## config.mk

```make
export PLATFORM = ihp-sg13g2
export DESIGN_NAME = difficulty_select
export DESIGN_NICKNAME = d
export VERILOG_FILES = /design/src/rtl/difficulty_select.sv
export SDC_FILE = /design/constraint.sdc
export NUM_CORES = 1
export LEC_CHECK = 0
export ABC_AREA = 1
export BUFFER_PORTS_ARGS = -buffer_cell sg13g2_buf_2
export CAP_MARGIN = 10
export CORE_MARGIN = 24
export CORE_UTILIZATION = 45
export CTS_CLUSTER_SIZE = 4
export DETAILED_ROUTE_END_ITERATION = 6
export GPL_TIMING_DRIVEN = 0
export PLACE_DENSITY_LB_ADDON = 0.25
export SLEW_MARGIN = 20
export SYNTH_ARGS = -nofsm -noshare
export SYNTH_HDL_FRONTEND = slang
export SYNTH_SLANG_ARGS = --single-unit
export TNS_END_PERCENT = 1
```

## constraint.sdc

```tcl
create_clock -name clock -period 5.55 [get_ports clock]
set_input_delay 0.2775 -clock clock [delete_from_list [all_inputs] [get_ports clock]]
set_output_delay 0.2775 -clock clock [all_outputs]
set_load 0.005 [all_outputs]
```

## src/rtl/difficulty_select.sv

```systemverilog
// Debounced four-button difficulty selector feeding the processor's difficulty_in.
// Define DIFFICULTY_LATCH_EN for a latched selection; the default build follows held buttons.
module difficulty_select #(
  parameter int unsigned DEBOUNCE_CYCLES = 500000
) (
  input  logic        clock,
  input  logic        reset,
  input  logic        BTNL,
  input  logic        BTNC,
  input  logic        BTNR,
  input  logic        BTND,
  output logic [31:0] difficulty,
  output logic        difficulty_changed,
  output logic [3:0]  btn_level
);

  localparam int unsigned CW = $clog2(DEBOUNCE_CYCLES + 1);
  typedef logic [CW-1:0] cnt_t;
  localparam cnt_t TERM = cnt_t'(DEBOUNCE_CYCLES - 1);

  typedef enum logic [1:0] {D0 = 2'd0, D1 = 2'd1, D2 = 2'd2, D3 = 2'd3} state_t;

  logic [3:0] raw;
  logic [3:0] sync1;
  logic [3:0] sync2;
  logic [3:0] deb;
  logic [3:0] deb_q;
  logic [3:0] press;
  cnt_t       cnt [4];
  state_t     state;
  state_t     next_state;

  // Bit order {BTND, BTNR, BTNC, BTNL} is shared by every 4-bit vector below.
  assign raw = {BTND, BTNR, BTNC, BTNL};

  always_ff @(posedge clock) begin
    if (reset) begin
      sync1 <= '0;
      sync2 <= '0;
      deb   <= '0;
      deb_q <= '0;
      for (int unsigned i = 0; i < 4; i++) cnt[i] <= '0;
    end else begin
      sync1 <= raw;
      sync2 <= sync1;
      deb_q <= deb;
      for (int unsigned i = 0; i < 4; i++) begin
        if (sync2[i] == deb[i]) begin
          cnt[i] <= '0;
        end else if (cnt[i] == TERM) begin
          deb[i] <= ~deb[i];
          cnt[i] <= '0;
        end else if (cnt[i] != '1) begin
          cnt[i] <= cnt[i] + 1'b1;
        end
      end
    end
  end

  assign press = deb & ~deb_q;

  always_comb begin
    next_state = state;
`ifdef DIFFICULTY_LATCH_EN
    if (press[3])      next_state = D0;
    else if (press[0]) next_state = D1;
    else if (press[1]) next_state = D2;
    else if (press[2]) next_state = D3;
`else
    if (deb[3])        next_state = D0;
    else if (deb[0])   next_state = D1;
    else if (deb[1])   next_state = D2;
    else if (deb[2])   next_state = D3;
    else               next_state = D0;
`endif
  end

  always_ff @(posedge clock) begin
    if (reset) begin
      state              <= D0;
      difficulty_changed <= 1'b0;
    end else begin
      state              <= next_state;
      difficulty_changed <= (next_state != state);
    end
  end

  assign difficulty = {30'd0, state};
  assign btn_level  = deb;

endmodule

```

==> qor.yml, run 1 <==
crit_path_max_incr_delay_ns: 0.27
tap_cells: 0
rsz0062_at_grt: "no"
r2r_cells: 13
grt_first_pass_wirelength_mm: 20.0
place_area_um2: 9220
cts-resized-gates: 0
syn_area_um2: 8160
fp.dieW_um: 183
cts_tree: "built"
drv_fanout: 1
start_util: 0.473
antenna_found_initial: 0
hold_class: "in -> reg"
cp_slowest_cell: "nand4_1"
max-vdd-ir-drop_uv: 1190
yosysWarnings: 1
post-synth-top-area-fraction: 0.546
cts_hold_buf: 0
hold_depth: 2
num_rows: 34
violations: "fanout limit"
maxCapViolations: 0
postCtsSetupBuffers: 0
cts_buffer_depth: 2
min_period_ns: 2.45
hold_viol: 0
grt-ovfl-total: 0
postRouteWirelength_mm: 11.7
via_per_inst: 5.01
worstPathCellList: "nand2_2, nor3_2, nand4_1, nor3_2, nand3_1, nor3_2, nand3_1, nor3_2, nand3_1, buf_4, buf_16, buf_1, a21oi_2"
whs_ns: 0.0921
crit_fanout: 8
setup_violations: 0
hpwl_mm: 9.18
gp_congestion: 0.525
port_buffers: 12
path_clk_slew_ns: 0.04
reg2reg_to: "cnt[3][9]"
powerDensity_nw_per_um2: 134
fin_util: 0.558
cp.required_ns: 5.75
post-route-period-util: 0.442
wl_metal3_mm: 5.04
finalNetCount: 650
arrival_ns: 2.66
fp.dieH_um: 183
seqCellArea_um2: 4460
track_usage: 0.0505
ys_top_cells_by_area: "dfrbpq_1 55%, xnor2_1 7.3%, a21oi_1 7.2%"
h-tree-depth: 4
drive_above_1_share: 0.104
wl_metal2_mm: 6.44
io-pin-count: 43
vias: 3242
n_antenna_cell: 0
p_leak_nw: 510
multi_input_area_um2: 3000
layout-area-overhead-vs-synth_pct: 18.0
slew_viol_final: 0
fmax_mhz: 408
antenna_left: 0
wl_per_cell_um: 18.0
clock_latency_ns: 0.33
grt_pass1_vias: 3405
synthesis.instances: 483
status: "complete, but fails checks"
drt-pass1-iter-count: 4
dr_wl_metal4_um: 171
slew_headroom: 0.898
coreArea_um2: 17300
worst_setup_path_start_kind: "register"
tns_ns: 0
synthDistinctLibCells: 29
maxUsedRoutingLayer: "Metal4"
rrSetupSlack_ns: 3.10
min-delay-start: "BTND"
synth_seq_cells: 91
r2r-start: "cnt[3][0]"
max_slew.worst_pin.slew_ns: 0.256
cts-root-buf: "buf_4"
cts_buffers: 17
drtIter0Drc: 148
min_to: "sync1[3]"
synth_area_per_cell_um2: 16.9
yosysTopAreaCell: "dfrbpq_1"
finalClockSkew_ns: 0.00316
drc: 0
layout_common_cells: "91 x dfrbpq_1, 91 x tiehi, 65 x a21oi_1"
dieArea_um2: 33400
cpMostUsedCell: "nor3_2"
nFillCells: 975
final_area_um2: 9630
synth_seq_area_share: 0.546
grt_max_degree: 17
total_power_mw: 1.29
crit_type: "reg -> reg"
end_kind: "register"
numClockSinks: 91
==> registers in the layout, summed over array words and instances (netlist names) <==
| signal | cells |
|---|---|
| btn_level | 4 |
| cnt | 76 |
| difficulty_changed | 1 |
| state | 2 |
| sync1 | 4 |
| sync2 | 4 |
==> worst max-delay path by stage <==
stage | from | to | slack (ns) | cells after the start
finish | cnt[3][0] | cnt[3][9] | 3.10 | 13
global route | cnt[3][0] | cnt[3][9] | 2.81 | 13
CTS | cnt[3][0] | cnt[3][9] | 3.11 | 13
detailed placement | cnt[3][0] | cnt[3][9] | 3.13 | 13
global placement | cnt[3][0] | cnt[3][16] | 3.41 | 12
floorplan | cnt[3][0] | cnt[3][7] | 3.70 | 12
==> Yosys cell counts <==
cell / n
a21oi_1: 65
a21oi_2: 15
and2_1: 2
buf_1: 36
buf_16: 1
buf_4: 3
buf_8: 1
dfrbpq_1: 91
inv_1: 56
inv_2: 2
nand2_1: 28
nand2_2: 2
nand2b_1: 14
nand3_1: 13
nand3b_1: 2
nand4_1: 11
nor2_1: 31
nor2_2: 1
nor2b_1: 8
nor2b_2: 1
nor3_1: 10
nor3_2: 12
nor4_1: 5
o21ai_1: 25
or4_1: 2
tiehi: 1
tielo: 1
xnor2_1: 41
xor2_1: 3
==> layout make-up <==
| type | instances | share of cell area |
|---|---|---|
| Buffer | 41 | 0.0388 |
| Clock buffer | 17 | 0.0407 |
| Clock inverter | 5 | 0.00282 |
| Inverter | 58 | 0.0331 |
| Multi-Input combinational cell | 291 | 0.311 |
| Sequential cell | 91 | 0.463 |
| Tie cell | 121 | 0.0911 |
| Timing Repair Buffer | 23 | 0.0196 |
==> worst max-delay path, delay by kind of cell (launching register included) <==
family,cells,cell delay (ns)
AOI/OAI and AO/OA,1,0.10
DFF,1,0.21
and+or+nand+nor,9,1.60
buffers and inverters,3,0.39
==> per-layer routing <==
layer,up-vias,GRT usage
Metal5,-,0
Metal4,0,0
Metal3,46,0.0785
Metal2,1360,0.129
Metal1,1836,-
==> kinds of logic (layout without fill, tap and decap cells) <==
group / Yosys count / after routing / synth area share
AOI/OAI and AO/OA: 105 / 105 / 0.127
xor gates and xnor gates: 44 / 44 / 0.0782
buffers and inverters: 99 / 144 / 0.0849
DFF: 91 / 91 / 0.546
other: 2 / 121 / 0.00178
and+or+nand+nor: 142 / 142 / 0.162
==> power by group <==
group / switching, mW / internal (mW)
clock network: 0.158 / 0.220
logic: 0.0172 / 0.00685
registers: 0.00111 / 0.890
total: 0.176 / 1.12
==> stage by stage <==
stage          instances  worst slack, ns
6_report             647             3.10
5_1_grt              647             2.81
4_1_cts              647             3.11
3_5_place_dp         625             3.13
3_3_place_gp         614             3.41
2_1_floorplan        602             3.70
Power figures use the tool's default switching activity.
==> inputs of run 2 (changes only) <==
==> constraint.sdc (replaced) <==
create_clock -name clock -period 2.4 [get_ports clock]
set_input_delay 0.12 -clock clock [delete_from_list [all_inputs] [get_ports clock]]
set_output_delay 0.12 -clock clock [all_outputs]
set_load 0.005 [all_outputs]
==> qor.yml, run 2 (synthesis gave the netlist of run 1 again) <==
seqCellArea_um2: 4460  # unchanged
place_area_um2: 9220  # unchanged
multi_input_area_um2: 3010  # +0.36%
wl_per_cell_um: 17.8  # -1.2%
io-pin-count: 43  # unchanged
fmax_mhz: 456  # +12%
postRouteWirelength_mm: 11.8  # +1.4%
maxCapViolations: 0  # unchanged
min_period_ns: 2.19  # -0.260 ns
layout_common_cells: "91 x dfrbpq_1, 91 x tiehi, 65 x a21oi_1"
slew_headroom: 0.899  # +0.00143
start_util: 0.473  # unchanged
fp.dieH_um: 183  # unchanged
drc: 0  # unchanged
nFillCells: 963  # -1.2%
setup_violations: 0  # unchanged
post-route-period-util: 0.913  # +0.471
grt-ovfl-total: 0  # unchanged
hold_viol: 0  # unchanged
dieArea_um2: 33400  # unchanged
hold_class: "reg -> reg"
port_buffers: 12  # unchanged
clock_latency_ns: 0.33  # about the same
fp.dieW_um: 183  # unchanged
h-tree-depth: 4  # unchanged
p_leak_nw: 501  # -1.8%
arrival_ns: 2.39  # -0.27 ns
crit_fanout: 8  # unchanged
tns_ns: 0  # unchanged
num_rows: 34  # unchanged
end_kind: "register"
worstPathCellList: "nand2_2, nor3_2, nand4_1, buf_2, nor3_2, nand3_1, nor3_2, nand3_1, buf_4, nor3_2, nand3_1, buf_4, buf_8, buf_2, a21oi_1"
cts_tree: "built"
cp.required_ns: 2.60  # -3.15 ns
worst-path-buf-inv: 5  # +2
finalNetCount: 667  # +2.6%
placedCellCount: 625  # unchanged
largest_reg_flops: 76  # unchanged
stdcell_count: 664  # +2.6%
worst_setup_path_start_kind: "register"
coreArea_um2: 17300  # unchanged
drive_above_1_share: 0.114  # +0.0109
grt_first_pass_wirelength_mm: 20.0  # +0.33%
grt_max_degree: 17  # unchanged
via_per_inst: 5.02  # about the same
crit_path_max_incr_delay_ns: 0.23  # -0.04 ns
antenna_left: 0  # unchanged
slew_viol_final: 0  # unchanged
drv_fanout: 1  # unchanged
cts_buffer_depth: 2  # unchanged
cts-root-buf: "buf_4"
largest_register: "cnt"
final_area_um2: 9830  # +2.0%
tap_cells: 0  # unchanged
grt_pass1_vias: 3437  # +0.94%
drt-pass1-iter-count: 4  # unchanged
n_antenna_cell: 0  # unchanged
antenna_found_initial: 0  # unchanged
finalClockSkew_ns: 0.00331  # +0.000159 ns
max_slew.worst_pin.slew_ns: 0.253  # -0.00358 ns
drtIter0Drc: 151  # +2.0%
cp_slowest_cell: "nand3_1"
powerDensity_nw_per_um2: 305  # +130%
vias: 3330  # +2.7%
path_clk_slew_ns: 0.03  # about the same
violations: "fanout limit"
numClockSinks: 91  # unchanged
status: "complete, but fails checks"
track_usage: 0.0506  # +0.000117
max-vdd-ir-drop_uv: 2750  # +130%
cts_buffers: 17  # unchanged
hpwl_mm: 9.18  # unchanged
gp_congestion: 0.525  # unchanged
total_power_mw: 3.00  # +130%
crit_type: "reg -> reg"
layout-area-overhead-vs-synth_pct: 20.4
path_delay_family: "simple AND/OR/NAND/NOR gates"
cpMostUsedCell: "nor3_2"
## run 2: cell types whose count changed in the layout (fill, tap and decap cells not counted), sizes merged
| cell | previous run | this run |
|---|---|---|
| buf | 81 | 93 |
| dlygate4sd3 | 0 | 5 |
## run 2: what timing repair did
| action | 4_1_cts | 5_1_grt |
|---|---|---|
| endpoints found under the setup margin | 10 | 36 |
| resized for setup | 0 | 6 |
| setup buffers | 1 | 11 |
| pin swaps | 2 | 5 |
| endpoints found under the hold margin | 7 | 0 |
| hold buffers | 5 | 0 |
## run 2: area by class of cell
type,count,area share
sequential,91,0.453
multi-input combinational,291,0.306
tie,121,0.0893
clock buffer,17,0.0399
timing repair buffer,40,0.0380
buffer,41,0.0380
inverter,58,0.0325
clock inverter,5,0.00277
## run 2: layer usage
metal | GRT usage | wire length [um]
Metal2 | 0.129 | 6590
Metal3 | 0.0787 | 5080
Metal4 | 0 | 145
Metal5 | 0 | 0
## run 2: path summary, 6_finish.rpt
kind              startpoint         to  slack, ns  cells after the start
setup / recovery   cnt[2][0]  cnt[2][3]       0.21                     15
hold / removal      sync1[0]   sync2[0]       0.26                      1
setup reg to reg   cnt[2][0]  cnt[2][3]       0.21                     15
hold reg to reg     sync1[0]   sync2[0]       0.26                      1
## run 2: power breakdown
| group | internal [mW] | switching, mW |
|---|---|---|
| Clock | 0.509 | 0.365 |
| Combinational | 0.0202 | 0.0404 |
| Sequential | 2.06 | 0.00257 |
## run 2: worst reg2reg max path, stage delays in order (launching register included)
cell and delay [ns]:
dfrbpq_1 0.21, nand2_2 0.09, nor3_2 0.15, nand4_1 0.14, buf_2 0.11, nor3_2 0.13
nand3_1 0.23, nor3_2 0.17, nand3_1 0.12, buf_4 0.10, nor3_2 0.10, nand3_1 0.10
buf_4 0.12, buf_8 0.08, buf_2 0.13, a21oi_1 0.08
## run 2: through the flow
step | worst slack [ns] | utilization | hold WS, ns
floorplan | 0.552 | - | 0.173
global placement | 0.263 | 0.529 | 0.250
detailed placement | -0.0187 | 0.534 | 0.250
CTS | -0.00474 | 0.563 | 0.260
global route | -0.0131 | 0.569 | 0.272
finish | 0.209 | 0.569 | 0.260
==> inputs of run 3 (changes only) <==
--- a/config.mk
+++ b/config.mk
@@ -13,7 +13,6 @@
 export CTS_CLUSTER_SIZE = 4
 export DETAILED_ROUTE_END_ITERATION = 6
 export GPL_TIMING_DRIVEN = 0
-export PLACE_DENSITY_LB_ADDON = 0.25
 export SLEW_MARGIN = 20
 export SYNTH_ARGS = -nofsm -noshare
 export SYNTH_HDL_FRONTEND = slang
==> qor.yml, run 3 (synthesis gave the netlist of run 1 again) <==
coreArea_um2: 17300  # unchanged
end_kind: "register"
track_usage: 0.0494  # -0.00123
violations: "fanout limit"
grt-ovfl-total: 0  # unchanged
drc: 0  # unchanged
fin_util: 0.570  # +0.000840
port_buffers: 12  # unchanged
hold_viol: 0  # unchanged
layout_setup_ws_ns: 0.159  # -0.0498 ns
cts_tree: "built"
wl_per_cell_um: 17.6  # -1.1%
path_clk_slew_ns: 0.03  # about the same
finalClockSkew_ns: 0.00280  # -0.000512 ns
cts_buffer_depth: 2  # unchanged
busiest_layer: "Metal2"
stdcell_count: 667  # +0.45%
slew_headroom: 0.900  # +0.00123
crit_fanout: 8  # unchanged
clock_latency_ns: 0.33  # about the same
hpwl_mm: 8.94  # -2.6%
post-route-period-util: 0.934  # +0.0207
max-vdd-ir-drop_uv: 2340  # -15%
fmax_mhz: 446  # -2.2%
gp_congestion: 0.531  # +1.2%
layout_common_cells: "91 x dfrbpq_1, 91 x tiehi, 65 x a21oi_1"
via_per_inst: 4.95  # -1.3%
fp.dieW_um: 183  # unchanged
worst_setup_path_start_kind: "register"
fp.dieH_um: 183  # unchanged
cts-root-buf: "buf_4"
whs_ns: 0.262  # +0.00179 ns
place_ws_ns: 0.0418  # +0.0605 ns
use_metal4: 0  # unchanged
status: "complete, but fails checks"
slew_viol_final: 0  # unchanged
maxCapViolations: 0  # unchanged
cp.required_ns: 2.60  # about the same
drv_fanout: 1  # unchanged
setup_violations: 0  # unchanged
tap_cells: 0  # unchanged
antenna_found_initial: 0  # unchanged
vias: 3301  # -0.87%
dieArea_um2: 33400  # unchanged
finalNetCount: 670  # +0.45%
io-pin-count: 43  # unchanged
arrival_ns: 2.44  # +0.05 ns
drt-pass1-iter-count: 4  # unchanged
drive_above_1_share: 0.111  # -0.00351
metal2_usage: 0.120  # -0.00936
h-tree-depth: 4  # unchanged
layout-area-overhead-vs-synth_pct: 20.6
antenna_left: 0  # unchanged
min_period_ns: 2.24  # +0.0498 ns
grt_max_degree: 17  # unchanged
crit_type: "reg -> reg"
grt_util_metal3: 0.0816  # +0.00290
max_slew.worst_pin.slew_ns: 0.249  # -0.00309 ns
cts_buffers: 17  # unchanged
p_leak_nw: 502  # +0.20%
grt_first_pass_wirelength_mm: 19.4  # -3.1%
start_util: 0.473  # unchanged
hold_class: "reg -> reg"
postRouteWirelength_mm: 11.7  # -0.62%
num_rows: 34  # unchanged
largest_reg_flops: 76  # unchanged
powerDensity_nw_per_um2: 304  # -0.26%
largest_register: "cnt"
placedCellCount: 625  # unchanged
drtIter0Drc: 92  # -39%
grt_pass1_vias: 3415  # -0.64%
numClockSinks: 91  # unchanged
total_power_mw: 2.99  # -0.11%
n_antenna_cell: 0  # unchanged
-- run 3: cell types whose count changed in the layout (fill, tap and decap cells not counted) --
cell and change:
nor2_1 +1, nand2_2 -1, buf_1 +3, nor2_2 -1, nand2_1 +1
-- run 3: path summary, 6_finish.rpt --
check	cells past startpoint	to	slack, ns	start
setup / recovery	14	cnt[2][2]	0.16	cnt[2][0]
hold / removal	1	sync2[0]	0.26	sync1[0]
hold reg to reg	1	sync2[0]	0.26	sync1[0]
setup reg to reg	14	cnt[2][2]	0.16	cnt[2][0]
-- run 3: timing repair --
action                                  in CTS  in global routing
hold endpoints to repair                     7                  0
setup buffers                                0                 15
endpoints found under the setup margin       0                 35
gates resized for setup                      0                  4
hold buffers                                 5                  0
-- run 3: metal layers --
metal	vias up	routed length [um]
Metal3	29	5200
Metal5	-	0
Metal4	0	100
Metal1	1873	-
Metal2	1399	6440
-- run 3: metrics by stage --
step                setup TNS [ns]  area (um2)
floorplan                        0        9030
global placement                 0        9140
detailed placement               0        9220
CTS                              0        9720
global route                -0.118        9840
finish                           0        9840
-- run 3: cell type report --
type,count,area (um2)
Buffer,41,374
Clock buffer,17,392
Clock inverter,5,27.2
Fill cell,962,7430
Inverter,58,319
Multi-Input combinational cell,291,3000
Sequential cell,91,4460
Tie cell,121,878
Timing Repair Buffer,43,396
-- run 3: worst max-delay path, cell delays in order, from the launching register on --
cell and delay, ns:
dfrbpq_1 0.21, nand2_2 0.08, nor3_2 0.14, nand4_1 0.16
buf_2 0.12, nor3_2 0.13, nand3_1 0.20, nor3_2 0.17
nand3_1 0.23, nor3_2 0.14, nand3_1 0.11, buf_4 0.12
buf_8 0.08, buf_2 0.12, a21oi_1 0.08
-- run 3: power breakdown --
part           internal [mW]  switching (mW)  total [mW]
registers               2.06         0.00256        2.06
logic                 0.0202          0.0410      0.0612
clock network          0.508           0.361       0.870
total                   2.59           0.405        2.99
